File: config.mk
export PLATFORM = ihp-sg13g2
export DESIGN_NAME = affine_mac_seq
export DESIGN_NICKNAME = d
export VERILOG_FILES = /design/src/rtl/affine_mac_seq.sv
export SDC_FILE = /design/constraint.sdc
export NUM_CORES = 1
export LEC_CHECK = 0
export BUFFER_PORTS_ARGS = -buffer_cell sg13g2_buf_4
export CELL_PAD_IN_SITES_DETAIL_PLACEMENT = 1
export CELL_PAD_IN_SITES_GLOBAL_PLACEMENT = 1
export CORE_ASPECT_RATIO = 1.4
export CORE_MARGIN = 20
export CORE_UTILIZATION = 32
export CTS_CLUSTER_DIAMETER = 100
export DETAILED_ROUTE_END_ITERATION = 10
export PLACE_DENSITY = 0.67
export SYNTH_ARGS = -nofsm -noshare
export SYNTH_HDL_FRONTEND = slang
export SYNTH_SLANG_ARGS = --single-unit
File: constraint.sdc
create_clock -name clk -period 1.2 [get_ports clk]
set_clock_uncertainty 0.05 [all_clocks]
set_input_delay 0.06 -clock clk [delete_from_list [all_inputs] [get_ports clk]]
set_output_delay 0.06 -clock clk [all_outputs]
set_load 0.01 [all_outputs]
File: src/rtl/affine_mac_seq.sv
// Operand-side sequencer for the dual-lane affine ALU: walks each accepted
// point through two MAC steps and returns (m00*x+m01*y+tx, m10*x+m11*y+ty).
package affine;
  localparam int N = 8;

  typedef struct packed {
    logic [1:0] mul_a_sel;
    logic [1:0] mul_b_sel;
    logic [1:0] add_b_sel;
    logic       sat_c;
    logic       frac_c;
  } tOP;
endpackage

module affine_mac_seq
  import affine::*;
#(
  parameter int FRAC = 1
) (
  input  logic                clk,
  input  logic                rst_n,
  input  logic                cfg_we,
  input  logic [2:0]          cfg_addr,
  input  logic [N-1:0]        cfg_data,
  input  logic                in_valid,
  output logic                in_ready,
  input  logic signed [N-1:0] in_x,
  input  logic signed [N-1:0] in_y,
  output logic                out_valid,
  input  logic                out_ready,
  output logic signed [N-1:0] out_x,
  output logic signed [N-1:0] out_y,
  output logic signed [N-1:0] alu_a,
  output logic signed [N-1:0] alu_b,
  output logic signed [N-1:0] alu_c,
  output logic signed [N-1:0] alu_d,
  output logic signed [N-1:0] alu_acc1,
  output logic signed [N-1:0] alu_acc2,
  input  logic signed [N-1:0] alu_r1,
  input  logic signed [N-1:0] alu_r2,
  output tOP                  ctrl,
  output logic                busy
);

  typedef enum logic [1:0] {IDLE, MAC0, MAC1, DONE} state_t;

  state_t              state;
  logic signed [N-1:0] m00, m01, m10, m11, tx, ty;
  logic signed [N-1:0] x_lat, y_lat;
  logic signed [N-1:0] acc1, acc2;
  logic                accept;

  // A config write takes the IDLE cycle, so input is stalled while it lands.
  assign in_ready = (state == IDLE) & ~cfg_we;
  assign accept   = in_valid & in_ready;
  assign alu_acc1 = acc1;
  assign alu_acc2 = acc2;

  always_ff @(posedge clk) begin
    if (!rst_n) begin
      state     <= IDLE;
      busy      <= 1'b0;
      out_valid <= 1'b0;
      m00       <= '0;
      m01       <= '0;
      m10       <= '0;
      m11       <= '0;
      tx        <= '0;
      ty        <= '0;
      x_lat     <= '0;
      y_lat     <= '0;
      acc1      <= '0;
      acc2      <= '0;
      out_x     <= '0;
      out_y     <= '0;
    end else begin
      case (state)
        IDLE: begin
          if (cfg_we) begin
            case (cfg_addr)
              3'd0:    m00 <= cfg_data;
              3'd1:    m01 <= cfg_data;
              3'd2:    m10 <= cfg_data;
              3'd3:    m11 <= cfg_data;
              3'd4:    tx  <= cfg_data;
              3'd5:    ty  <= cfg_data;
              default: ;
            endcase
          end else if (accept) begin
            x_lat <= in_x;
            y_lat <= in_y;
            acc1  <= tx;
            acc2  <= ty;
            state <= MAC0;
            busy  <= 1'b1;
          end
        end
        MAC0: begin
          acc1  <= alu_r1;
          acc2  <= alu_r2;
          state <= MAC1;
        end
        MAC1: begin
          acc1      <= alu_r1;
          acc2      <= alu_r2;
          out_x     <= alu_r1;
          out_y     <= alu_r2;
          state     <= DONE;
          out_valid <= 1'b1;
        end
        DONE: begin
          if (out_ready) begin
            state     <= IDLE;
            out_valid <= 1'b0;
            busy      <= 1'b0;
          end
        end
        default: state <= IDLE;
      endcase
    end
  end

  // Idle states park the ALU on "pass accumulator" with zero operands.
  always_comb begin
    ctrl           = '0;
    ctrl.mul_a_sel = 2'b01;
    ctrl.add_b_sel = 2'b01;
    ctrl.frac_c    = 1'(FRAC);
    alu_a          = '0;
    alu_b          = '0;
    alu_c          = '0;
    alu_d          = '0;
    if (state == MAC0 || state == MAC1) begin
      ctrl.mul_a_sel = 2'b00;
      ctrl.add_b_sel = 2'b00;
    end
    if (state == MAC0) begin
      alu_a = m00;
      alu_c = x_lat;
      alu_b = m10;
      alu_d = x_lat;
    end else if (state == MAC1) begin
      alu_a = m01;
      alu_c = y_lat;
      alu_b = m11;
      alu_d = y_lat;
    end
  end

endmodule

Yosys cells after proc, flatten, opt, wreduce, memory -nomap -nowiden
Index checks and enable logic that the tools add are counted.

Bits of input ports: 48. Word-level logic and storage cells: 69. Output and inout bits: 75. Flip-flop bits (word level): 100.

Reductions and logical operators: 18. Equality and inequality tests: 11. Muxes and demuxes: 22. Bitwise logic cells: 3.

Operators by type and width (count): 8-bit two-way mux (10); 8-bit case mux with 2 select lines (2); 3-bit AND reduction (9); 2-bit case mux with 4 select lines (1); 3-bit by 2-bit == test with 1-bit output (second input constant) (2); 3-bit == test (second input constant) (2); 2-bit two-way mux (3); 2-bit != test (second input constant) (3); 2-bit nonzero test (3); 2-bit == test (second input constant) (2); 1-bit two-way mux (4); 1-bit case mux with 2 select lines (2); 4-bit AND reduction (1); 3-bit by 1-bit == test with 1-bit output (second input constant) (1); 3-bit logical NOT (1); 1-bit AND (2); 2-bit by 1-bit == test with 1-bit output (second input constant) (1); 2-bit logical NOT (1); 2-bit AND reduction (1); 2-bit OR reduction (1); 1-bit logical OR (1); 1-bit inverter (1).

Longest topological paths before layout
Gate-level depths: netlist (run 1).

Depth after elaboration: 6. Gate-level depth with buffers: 8. Gate-level depth less buffers: 4.

Worst setup path before layout (run 1)
No wires, ideal clock.

Path kind: register -> register. Start: reg state[1]. End: reg acc2[3] (netlist: alu_acc2[3]). Buffers on the path: 4. Cell stages (with the launch flop): 9. Arrival: 869 ps. Setup slack: 162 ps. Setup time: 119 ps. Data required time: 1031 ps. Clock period less this slack: 1038 ps. Path through: dfrbpq_1 buf_16 nor2_2 nand2b_1 buf_8 and3_1 buf_8 buf_8 a21o_1.

Cells in the longest elaborated chain, start to end: 5. Elaborated cells between the ends (all ways): 11. Classes of those cells: eq/ne: 4; mux: 1; bitwise: 2; reduce/logical: 4.

RTL lines: start: declaration (RTL line 47) `state_t state;`; start signal: assignment (RTL line 61) `state <= IDLE;`; start signal: assignment (RTL line 94) `state <= MAC0;`; start signal: assignment (RTL line 101) `state <= MAC1;`; 2-bit logical NOT (RTL line 54, 77); 1-bit AND (RTL line 54) `assign in_ready = (state == IDLE) & ~cfg_we;`; 1-bit AND (RTL line 55) `assign accept = in_valid & in_ready;`; 2-bit != test (no line); 3-bit AND reduction (no line); end signal: assignment (RTL line 93) `acc2 <= ty;`; end signal: assignment (RTL line 100) `acc2 <= alu_r2;`; end signal: assignment (RTL line 105) `acc2 <= alu_r2;`; end: declaration (RTL line 50) `logic signed [N-1:0] acc1, acc2;`.

Parallel ways exist; a longest one is shown, timed or not. A chain may end at the register's enable or synchronous reset.

Final worst setup path (run 1)
Start: reg state[0]. End: out alu_a[0].

Cells in the longest elaborated chain, start to end: 3. Elaborated cells between the ends (all ways): 4. Classes of those cells: eq/ne: 2; mux: 2.

RTL lines: 2-bit == test (RTL line 142) `end else if (state == MAC1) begin`; 8-bit two-way mux (RTL line 142); 8-bit two-way mux (*) (RTL line 137) `if (state == MAC0) begin`; end: declaration (RTL line 33) `output logic signed [N-1:0] alu_a,`.

Every way passes the cells marked *; elsewhere a longest branch is shown, timed or not.

==> summary.md, run 1 <==
| Metric | Value |
|---|---|
| Flops & latches, synth | `100` |
| Dpl hpwl | `between 15000 and 20000 um` |
| Worst slew margin | `~90%` |
| CP required | `about 1100 ps` |
| Post-Syn Area | `between 8000 and 9000 um^2` |
| RSZ-0062 raised after global routing | `yes` |
| Antenna diodes | `0` |
| Max-fanout violation count | `1` |
| Syn Inst Count | `472` |
| Area share of the largest cell type after synthesis | `54.9%` |
| FP Rows | `51` |
| Later-pin clock latency in the skew report | `300 ps` |
| Setup tns final | `-97.0 ps` |
| R2R depth | `6` |
| Vias in the first global route | `around 4500` |
| Pwr Density | `between 600 and 700 nW/um^2` |
| Max cap viols | `0` |
| Hold Slack | `roughly 23 ps` |
| Synth area leaders | `dfrbpq_1 55%, mux2_1 9.8%, nand3_1 5.3%` |
| Routed wire length per instance | `about 27 um` |
| Maximum clock path buffer count | `2` |
| VDD IR max | `approximately 22 mV` |
| Worst r2r src | `state[1]` |
| Final setup vio count | `8` |
| Top-Level Pins | `between 100 and 150` |
| Total Nets Final | `roughly 810` |
| Syn Area/Cell | `between 15 and 20 um^2` |
| WP data arrival | `1110 ps` |
| Placer Congestion | `between 0.5 and 0.6` |
| Achievable Freq | `around 0.82 GHz` |
| Initial antenna violation count | `0` |
| Initial Utilization | `32.9%` |
| Main synth FF type | `dfrbpq_1` |
| R2r setup slk | `about 50 ps` |
| Core box area | `27100 um^2` |
| Drt first pass iters | `4` |
| Tap cell count | `0` |
| Vias/cell | `5.20` |
| Post-DP Area | `~11000 um^2` |
| Wirelength, routed | `around 21000 um` |
| Gr ovfl total | `0` |
| Reg2reg end | `alu_acc2[0]` |
| Critical Path Fanout Max | `8` |
| Yosys cell types | `27` |
| Area added between synthesis and finish | `46.7%` |
| DRC | `0` |
| Slew Viols, Final | `0` |
| GRT Resource Usage Total | `under 10%` |
| First-pass GRT wire length | `between 30000 and 40000 um` |
| Setup ws final | `-18.5 ps` |
| Fin crit share | `102%` |
| Cell depth of the worst hold path | `4` |
| CTS tree | `done` |
| Hold Crit Class | `input port to flop` |
| Root Buffer | `buf_8` |
| Failing checks | `fanout limit, setup timing` |
| Die X | `around 180 um` |
| Antenna-violating nets left | `0` |
| Sequential area share after synthesis | `54.9%` |
| Pin slew with the least headroom to its limit | `approximately 310 ps` |
| Critical Path Start Type | `flop` |
| Dominant cell type by area after synthesis | `dfrbpq_1` |
| DR vias | `roughly 4000` |
| Post-layout instance area | `roughly 13000 um^2` |
| Initial drt markers | `165` |
| Clock transition at the registers of the reported paths | `roughly 30 ps` |
| Die area | `~43000 um^2` |
| Leakage | `~900 nW` |
| Setup Crit Path Kind | `flop to output port` |
| Worst Hold Path EP | `m11[4]` |
| Total CTS buffers | `17` |
| Status | `complete, but fails checks` |
| Final hold vios | `0` |
| Fraction of layout cells with a size suffix above 1 | `between 20% and 30%` |
| Final core utilization | `48.3%` |
| Warnings, synthesis | `1` |
| IO buf count | `116` |
| CTS Sinks | `100` |
| Largest net degree at the start of global routing | `17` |
| CP endpoint kind | `output port` |
| Tmin final | `1220 ps` |
| Worst Hold Launch | `cfg_addr[0]` |
| Vert. Die Dim | `238 um` |
| CTS H-tree lvls | `4` |
-- how the worst max path moves through the flow --
stage	slack, ps	cells after the start	start	endpoint
6_report	-20	8	state[0]	alu_a[0]
5_1_grt	-110	8	state[0]	alu_a[0]
4_1_cts	-50	8	state[0]	alu_a[0]
3_5_place_dp	20	5	state[1]	m01[3]
3_3_place_gp	60	5	state[1]	m01[3]
2_1_floorplan	160	8	state[1]	alu_acc2[3]
-- metrics by stage --
stage / power, mW / std cells / setup slack [ps]
6_report: 8.65 / 776 / -18.5
5_1_grt: 8.93 / 776 / -113
4_1_cts: 8.70 / 771 / -52.9
3_5_place_dp: 5.49 / 697 / 20.4
3_3_place_gp: 5.47 / 697 / 62.9
2_1_floorplan: 5.21 / 576 / 162
-- cells in the mapped netlist (all sizes together) (2+ instances only) --
master and instances:
dfrbpq 100, buf 57, nand3 52, o21ai 49, mux2 48, and2 32
nand2 29, inv 27, a22oi 25, a21oi 18, a21o 16, nor2b 7
nand4 3, nor2 3, nor3 2
-- cell type report --
cell class / count / area, um^2
Fill cell: 1780 / 14000
Clock buffer: 17 / 749
Inverter: 27 / 171
Multi-Input combinational cell: 286 / 3110
Timing Repair Buffer: 228 / 3330
Clock inverter: 12 / 65.3
Tie cell: 106 / 769
Sequential cell: 100 / 4900
-- layout by cell type, fill, tap and decap left out --
| cell | count |
|---|---|
| and2_1 | 32 |
| nor2_1 | 1 |
| buf_1 | 47 |
| dfrbpq_2 | 2 |
| nor2b_2 | 2 |
| inv_4 | 1 |
| nor2b_1 | 5 |
| nand2_2 | 1 |
| o21ai_1 | 49 |
| nor2_2 | 2 |
| buf_16 | 18 |
| nor3_1 | 1 |
| nand2_1 | 28 |
| buf_4 | 102 |
| nand4_1 | 3 |
| a21o_1 | 16 |
| buf_2 | 10 |
| dfrbpq_1 | 98 |
| tielo | 5 |
| dlygate4sd3_1 | 35 |
| inv_1 | 28 |
| mux2_1 | 48 |
| buf_8 | 33 |
| nor3_2 | 1 |
| a21oi_1 | 18 |
| and3_1 | 1 |
| inv_2 | 10 |
| nand3_1 | 52 |
| nand2b_1 | 1 |
| tiehi | 101 |
| a22oi_1 | 25 |
-- report_power, final --
part	total [mW]	switching [mW]	internal, mW
Combinational	0.882	0.379	0.503
Sequential	4.72	0.0453	4.67
Clock	3.05	1.02	2.03
-- worst max-delay path: stages, from the launching register on --
cell and delay, ps:
dfrbpq_2 210, buf_8 80, inv_4 20, nor2_2 70, buf_8 110, buf_16 80
a22oi_1 90, inv_1 70, buf_8 80
-- repair_timing --
item	CTS	global route
endpoints found under the hold margin	40	0
setup endpoints to repair	35	42
pin swaps	18	14
hold buffers	35	0
resized for setup	39	14
setup buffers	11	5
-- metal layers --
| layer | global-route usage, % | wire length [um] |
|---|---|---|
| Metal5 | 0 | 0 |
| Metal4 | 0 | 145 |
| Metal3 | 9.55 | 8390 |
| Metal2 | 18.2 | 12400 |
-- logic make-up after synthesis --
family	count (synthesis)	share of synthesized area (%)
and+or+nand+nor	130	12.9
AOI/OAI and AO/OA	108	12.1
DFF	100	54.9
buffers and inverters	84	10.1
muxes	48	9.76
other	2	0.163
(Power assumes the default switching activity.)
==> run 2, diff against run 1 <==
--- a/config.mk
+++ b/config.mk
@@ -14,6 +14,8 @@
 export CTS_CLUSTER_DIAMETER = 100
 export DETAILED_ROUTE_END_ITERATION = 10
 export PLACE_DENSITY = 0.67
+export RECOVER_POWER = 25
+export SKIP_CTS_REPAIR_TIMING = 1
 export SYNTH_ARGS = -nofsm -noshare
 export SYNTH_HDL_FRONTEND = slang
 export SYNTH_SLANG_ARGS = --single-unit
==> run 2 against run 1 <==
Effect of this change: the flow still finishes with violations (fanout limit, setup timing); total power down 0.23%; register-to-register slack about the same; global-route usage fell by 0.26 points; sequential share of layout area increased by 0.41 points; largest power group unchanged; highest routed layer unchanged; non-clock buffer count shrank 1; combinational power shrank 2.5%; die area unchanged.
==> summary.md, run 2 (same netlist as run 1, synthesis figures left out) <==
| Metric | Value |
|---|---|
| Fraction of layout cells with a size suffix above 1 | `around 23%` |
| CTS H-tree lvls | `4` |
| Maximum clock path buffer count | `2` |
| Crit path top cell by count | `buf_8` |
| Hold Crit Class | `input port to flop` |
| Drt first pass iters | `4` |
| Vias in the first global route | `about 4300` |
| CTS tree | `done` |
| Metal2 Routed Length | `between 10000 and 15000 um` |
| Wirelength, routed | `roughly 21000 um` |
| Leakage | `922 nW` |
| VDD IR max | `22.5 mV` |
| Pwr Density | `approximately 670 nW/um^2` |
| Setup ws final | `-68.4 ps` |
| Final hold vios | `0` |
| Total Nets Final | `a little over 800` |
| Antenna diodes | `0` |
| RSZ-0062 raised after global routing | `yes` |
| GRT Resource Usage Total | `under 10%` |
| Tap cell count | `0` |
| Critical path's largest stage delay | `210 ps` |
| Die area | `~43000 um^2` |
| IO buf count | `116` |
| Slew Viols, Final | `0` |
| Critical Path Fanout Max | `8` |
| Status | `complete, but fails checks` |
| Largest net degree at the start of global routing | `17` |
| Top-Level Pins | `approximately 120` |
| DR vias | `just over 4000` |
| Crit path max-delay cell type | `dfrbpq_2` |
| Tmin final | `1270 ps` |
| CP required | `1090 ps` |
| Initial Utilization | `roughly a third` |
| Later-pin clock latency in the skew report | `approximately 300 ps` |
| Max cap viols | `0` |
| Critical Path Start Type | `flop` |
| WP data arrival | `~1200 ps` |
| Hold Slack | `between 15 and 20 ps` |
| Routed wire length per instance | `~27 um` |
| Commonest non-fill, non-tap cell in the layout | `buf_4` |
| DRC | `0` |
| First-pass GRT wire length | `slightly above 30000 um` |
| Achievable Freq | `between 0.7 and 0.8 GHz` |
| Placer Congestion | `approximately 0.55` |
| Dpl hpwl | `16300 um` |
| Metal4 WL | `~70 um` |
| Max-fanout violation count | `1` |
| Most frequent cells in the layout | `112 x buf_4, 101 x tiehi, 98 x dfrbpq_1` |
| CP cell instances | `buf_8, inv_4, nor2_2, buf_8, buf_8, a22oi_1, inv_2, buf_4` |
| Failing checks | `fanout limit, setup timing` |
| Total CTS buffers | `17` |
| Antenna-violating nets left | `0` |
| Final setup vio count | `27` |
| Initial antenna violation count | `0` |
| Worst slew margin | `between 80% and 90%` |
| Setup Crit Path Kind | `flop to output port` |
| Clock transition at the registers of the reported paths | `roughly 30 ps` |
| Core box area | `about 27000 um^2` |
| CTS Sinks | `100` |
| CP endpoint kind | `output port` |
| Vias/cell | `5.24` |
| Gr ovfl total | `0` |
| Fin cells | `between 700 and 800` |
| FP Rows | `a little over 50` |
| Die X | `approximately 180 um` |
| Placed cell count | `697` |
| Vert. Die Dim | `238 um` |
| Area added between synthesis and finish | `45.2%` |
| Pin slew with the least headroom to its limit | `341 ps` |
| Initial drt markers | `171` |
| Root Buffer | `buf_8` |
| Dpl ws | `about 20 ps` |
| Metal3 WL post-DR | `roughly 8400 um` |
| Fin crit share | `106%` |
[run 2: path summary, 6_finish.rpt]
| path | depth (start not counted) | to | startpoint | slack [ps] |
|---|---|---|---|---|
| setup / recovery | 8 | alu_c[2] | state[0] | -70 |
| hold / removal | 3 | ty[5] | cfg_data[5] | 20 |
| setup reg to reg | 6 | alu_acc2[0] | state[0] | 50 |
| hold reg to reg | 2 | ty[1] | ty[1] | 240 |
[run 2: area by class of cell]
class	instances	area [um^2]
inverters	27	171
clock buffers	17	749
repair buffers	227	3190
multi-input cells	286	3110
fillers	1797	14200
tie cells	106	769
clock inverters	12	65.3
flip-flops and latches	100	4900
[run 2: critical path: cells and delay by family, from the launching register on]
kind | cells | cell delay [ps]
buffers and inverters | 6 | 460
and+or+nand+nor | 1 | 100
AOI/OAI and AO/OA | 1 | 90
DFF | 1 | 210
[run 2: through the flow]
stage | power [mW] | setup TNS, ps | cell area, um^2 | utilization [%]
2_1_floorplan | 5.21 | 0 | 9680 | -
3_3_place_gp | 5.47 | 0 | 11200 | 41.4
3_5_place_dp | 5.49 | 0 | 11200 | 41.4
4_1_cts | 8.57 | -7280 | 12000 | 44.4
5_1_grt | 8.91 | -4110 | 13000 | 47.8
6_report | 8.63 | -1170 | 13000 | 47.8
[run 2: power breakdown]
part / switching [mW] / internal, mW
Combinational: 0.376 / 0.484
Clock: 1.03 / 2.03
Sequential: 0.0452 / 4.67
[run 2: routing by layer]
layer / global-route usage [%] / vias to the layer above / part of all wire, %
Metal1: - / 2188 / -
Metal5: 0 / - / 0
Metal2: 17.4 / 1849 / 59
Metal3: 9.32 / 21 / 40
Metal4: 0 / 0 / 0.33
==> run 3, diff against run 2 <==
--- a/config.mk
+++ b/config.mk
@@ -13,7 +13,7 @@
 export CORE_UTILIZATION = 32
 export CTS_CLUSTER_DIAMETER = 100
 export DETAILED_ROUTE_END_ITERATION = 10
-export PLACE_DENSITY = 0.67
+export PLACE_DENSITY = 0.7
 export RECOVER_POWER = 25
 export SKIP_CTS_REPAIR_TIMING = 1
 export SYNTH_ARGS = -nofsm -noshare
==> constraint.sdc (replaced) <==
create_clock -name clk -period 1.1 [get_ports clk]
set_clock_uncertainty 0.05 [all_clocks]
set_input_delay 0.055 -clock clk [delete_from_list [all_inputs] [get_ports clk]]
set_output_delay 0.055 -clock clk [all_outputs]
set_load 0.01 [all_outputs]
==> run 3 against run 2 <==
Effect of this change: the flow still finishes with violations (fanout limit, setup timing); total power grew 9.8%; register-to-register slack got worse by 110 ps; die area unchanged; worst hold slack lost 7.8 ps; combinational power grew 15%; cell count rose by 1.9%; sequential power increased by 8.9%; utilization is 0.99 points higher; clock-buffer cell count unchanged; routed wire length is 3.5% higher; global-route usage about the same.
==> summary.md, run 3 (same netlist as run 1, synthesis figures left out) <==
| Metric | Value |
|---|---|
| Status | `complete, but fails checks` |
| Failing checks | `fanout limit, setup timing` |
| Total Nets Final | `approximately 830` |
| Antenna-violating nets left | `0` |
| R2R depth | `8` |
| PnR Total Power | `approximately 9.5 mW` |
| Clock share of power | `roughly a third` |
| Wirelength, routed | `roughly 22000 um` |
| Worst Hold Launch | `cfg_we` |
| Final core utilization | `between 40 and 50%` |
| Setup ws final | `-116 ps` |
| Metal2 Routed Length | `approximately 13000 um` |
| Max layer used | `Metal4` |
| CP required | `1000 ps` |
| Switching Power | `1.61 mW` |
| Initial antenna violation count | `0` |
| Critical Path Start Type | `flop` |
| Fin crit share | `111%` |
| CP endpoint kind | `output port` |
| Clock transition at the registers of the reported paths | `30 ps` |
| Core box area | `27100 um^2` |
| Setup tns final | `-2340 ps` |
| Vias/cell | `~5.3` |
| Setup Crit Path Kind | `flop to output port` |
| Area added between synthesis and finish | `48.2%` |
| Die area | `43000 um^2` |
| Post-layout instance area | `13200 um^2` |
| Fraction of layout cells with a size suffix above 1 | `a little under a quarter` |
| Slew Viols, Final | `0` |
| Initial drt markers | `167` |
| Power Internal | `~7.9 mW` |
| Most frequent cells in the layout | `101 x tiehi, 98 x dfrbpq_1, 86 x buf_4` |
| Final hold vios | `0` |
| R2r setup slk | `-60 ps` |
| Fill count | `~1800` |
| Vias in the first global route | `about 4200` |
| Max cap viols | `0` |
| Achievable Freq | `roughly 0.8 GHz` |
| Tmin final | `1220 ps` |
| GRT Resource Usage Total | `roughly 6.5%` |
| CTS H-tree lvls | `4` |
| Sequential Power Share | `54.3%` |
| Worst r2r src | `state[1]` |
| Largest net degree at the start of global routing | `17` |
| Initial Utilization | `approximately a third` |
| Top-Level Pins | `about 120` |
| Footprint of the multi-input gates | `about 3100 um^2` |
| Root Buffer | `buf_8` |
| First-pass GRT wire length | `approximately 31000 um` |
| Sw Share | `17.0%` |
| RSZ-0062 raised after global routing | `yes` |
| VDD IR max | `~12 mV` |
| Placer Congestion | `approximately 0.55` |
| CTS Sinks | `100` |
| Drt first pass iters | `4` |
| Vert. Die Dim | `between 200 and 250 um` |
| Pin slew with the least headroom to its limit | `~320 ps` |
| Reg2reg end | `m11[0]` |
| Comb power frac | `a little over a tenth` |
| Later-pin clock latency in the skew report | `300 ps` |
| Worst slew margin | `about 87%` |
| CTS tree | `done` |
| Max-fanout violation count | `1` |
| WP data arrival | `1110 ps` |
| Metal4 WL | `308 um` |
| Leakage | `around 900 nW` |
| Total area of sequential cells | `4900 um^2` |
| DR vias | `4154` |
| Die X | `between 150 and 200 um` |
| Post-DP Area | `between 10000 and 15000 um^2` |
| Total CTS buffers | `17` |
| Hold Slack | `roughly 12 ps` |
| Maximum clock path buffer count | `2` |
| DRC | `0` |
| Gr ovfl total | `0` |
| Critical Path Fanout Max | `5` |
| Routed wire length per instance | `around 27 um` |
| FP Rows | `51` |
| Metal3 WL post-DR | `approximately 8300 um` |
| Antenna diodes | `0` |
| IO buf count | `about 120` |
| Cell depth of the worst hold path | `4` |
| Final setup vio count | `45` |
| Hold Crit Class | `input port to flop` |
| Worst Hold Path EP | `state[0]` |
| Commonest non-fill, non-tap cell in the layout | `tiehi` |
| Tap cell count | `0` |
| Pwr Density | `a little over 700 nW/um^2` |
| Dpl hpwl | `16600 um` |
-- run 3: stage by stage --
step                setup slack [ps]  std cells
global route                    -179        790
detailed placement              15.7        703
global placement                47.3        703
CTS                             -304        732
floorplan                       62.2        576
finish                          -116        790
-- run 3: area by class of cell --
type                       count  share of cell area, %
inverter                      27                   1.25
clock buffer                  17                   5.67
sequential                   100                   37.1
tie                          106                   5.82
clock inverter                12                  0.494
timing repair buffer         242                   26.0
multi-input combinational    286                   23.7
-- run 3: routing by layer --
layer	track usage [%]	vias to the layer above
Metal1	-	2207
Metal2	17.7	1894
Metal3	9.10	53
Metal4	0.103	0
Metal5	0	-
-- run 3: critical path, stage by stage (launching register included) --
cell,delay [ps]
dfrbpq_2,210
nor2b_2,170
buf_8,110
buf_1,80
a22oi_1,100
inv_1,50
buf_4,100
-- run 3: worst max path at each step --
stage / from / end / slack [ps] / cells past startpoint
CTS: state[1] / alu_a[0] / -300 / 6
global route: state[1] / alu_b[4] / -180 / 6
global placement: state[0] / m01[3] / 50 / 6
floorplan: state[1] / alu_acc2[3] / 60 / 8
finish: state[1] / alu_b[4] / -120 / 6
detailed placement: state[1] / m11[5] / 20 / 5
-- run 3: power groups by stage --
| stage | Sequential (mW) | Combinational, mW | Clock [mW] |
|---|---|---|---|
| 5_1_grt | 5.15 | 1.07 | 3.56 |
| 3_3_place_gp | 5.18 | 0.789 | 0 |
| 4_1_cts | 5.14 | 0.807 | 3.41 |
| 2_1_floorplan | 5.18 | 0.497 | 0 |
| 6_report | 5.14 | 0.987 | 3.35 |
| 3_5_place_dp | 5.19 | 0.801 | 0 |
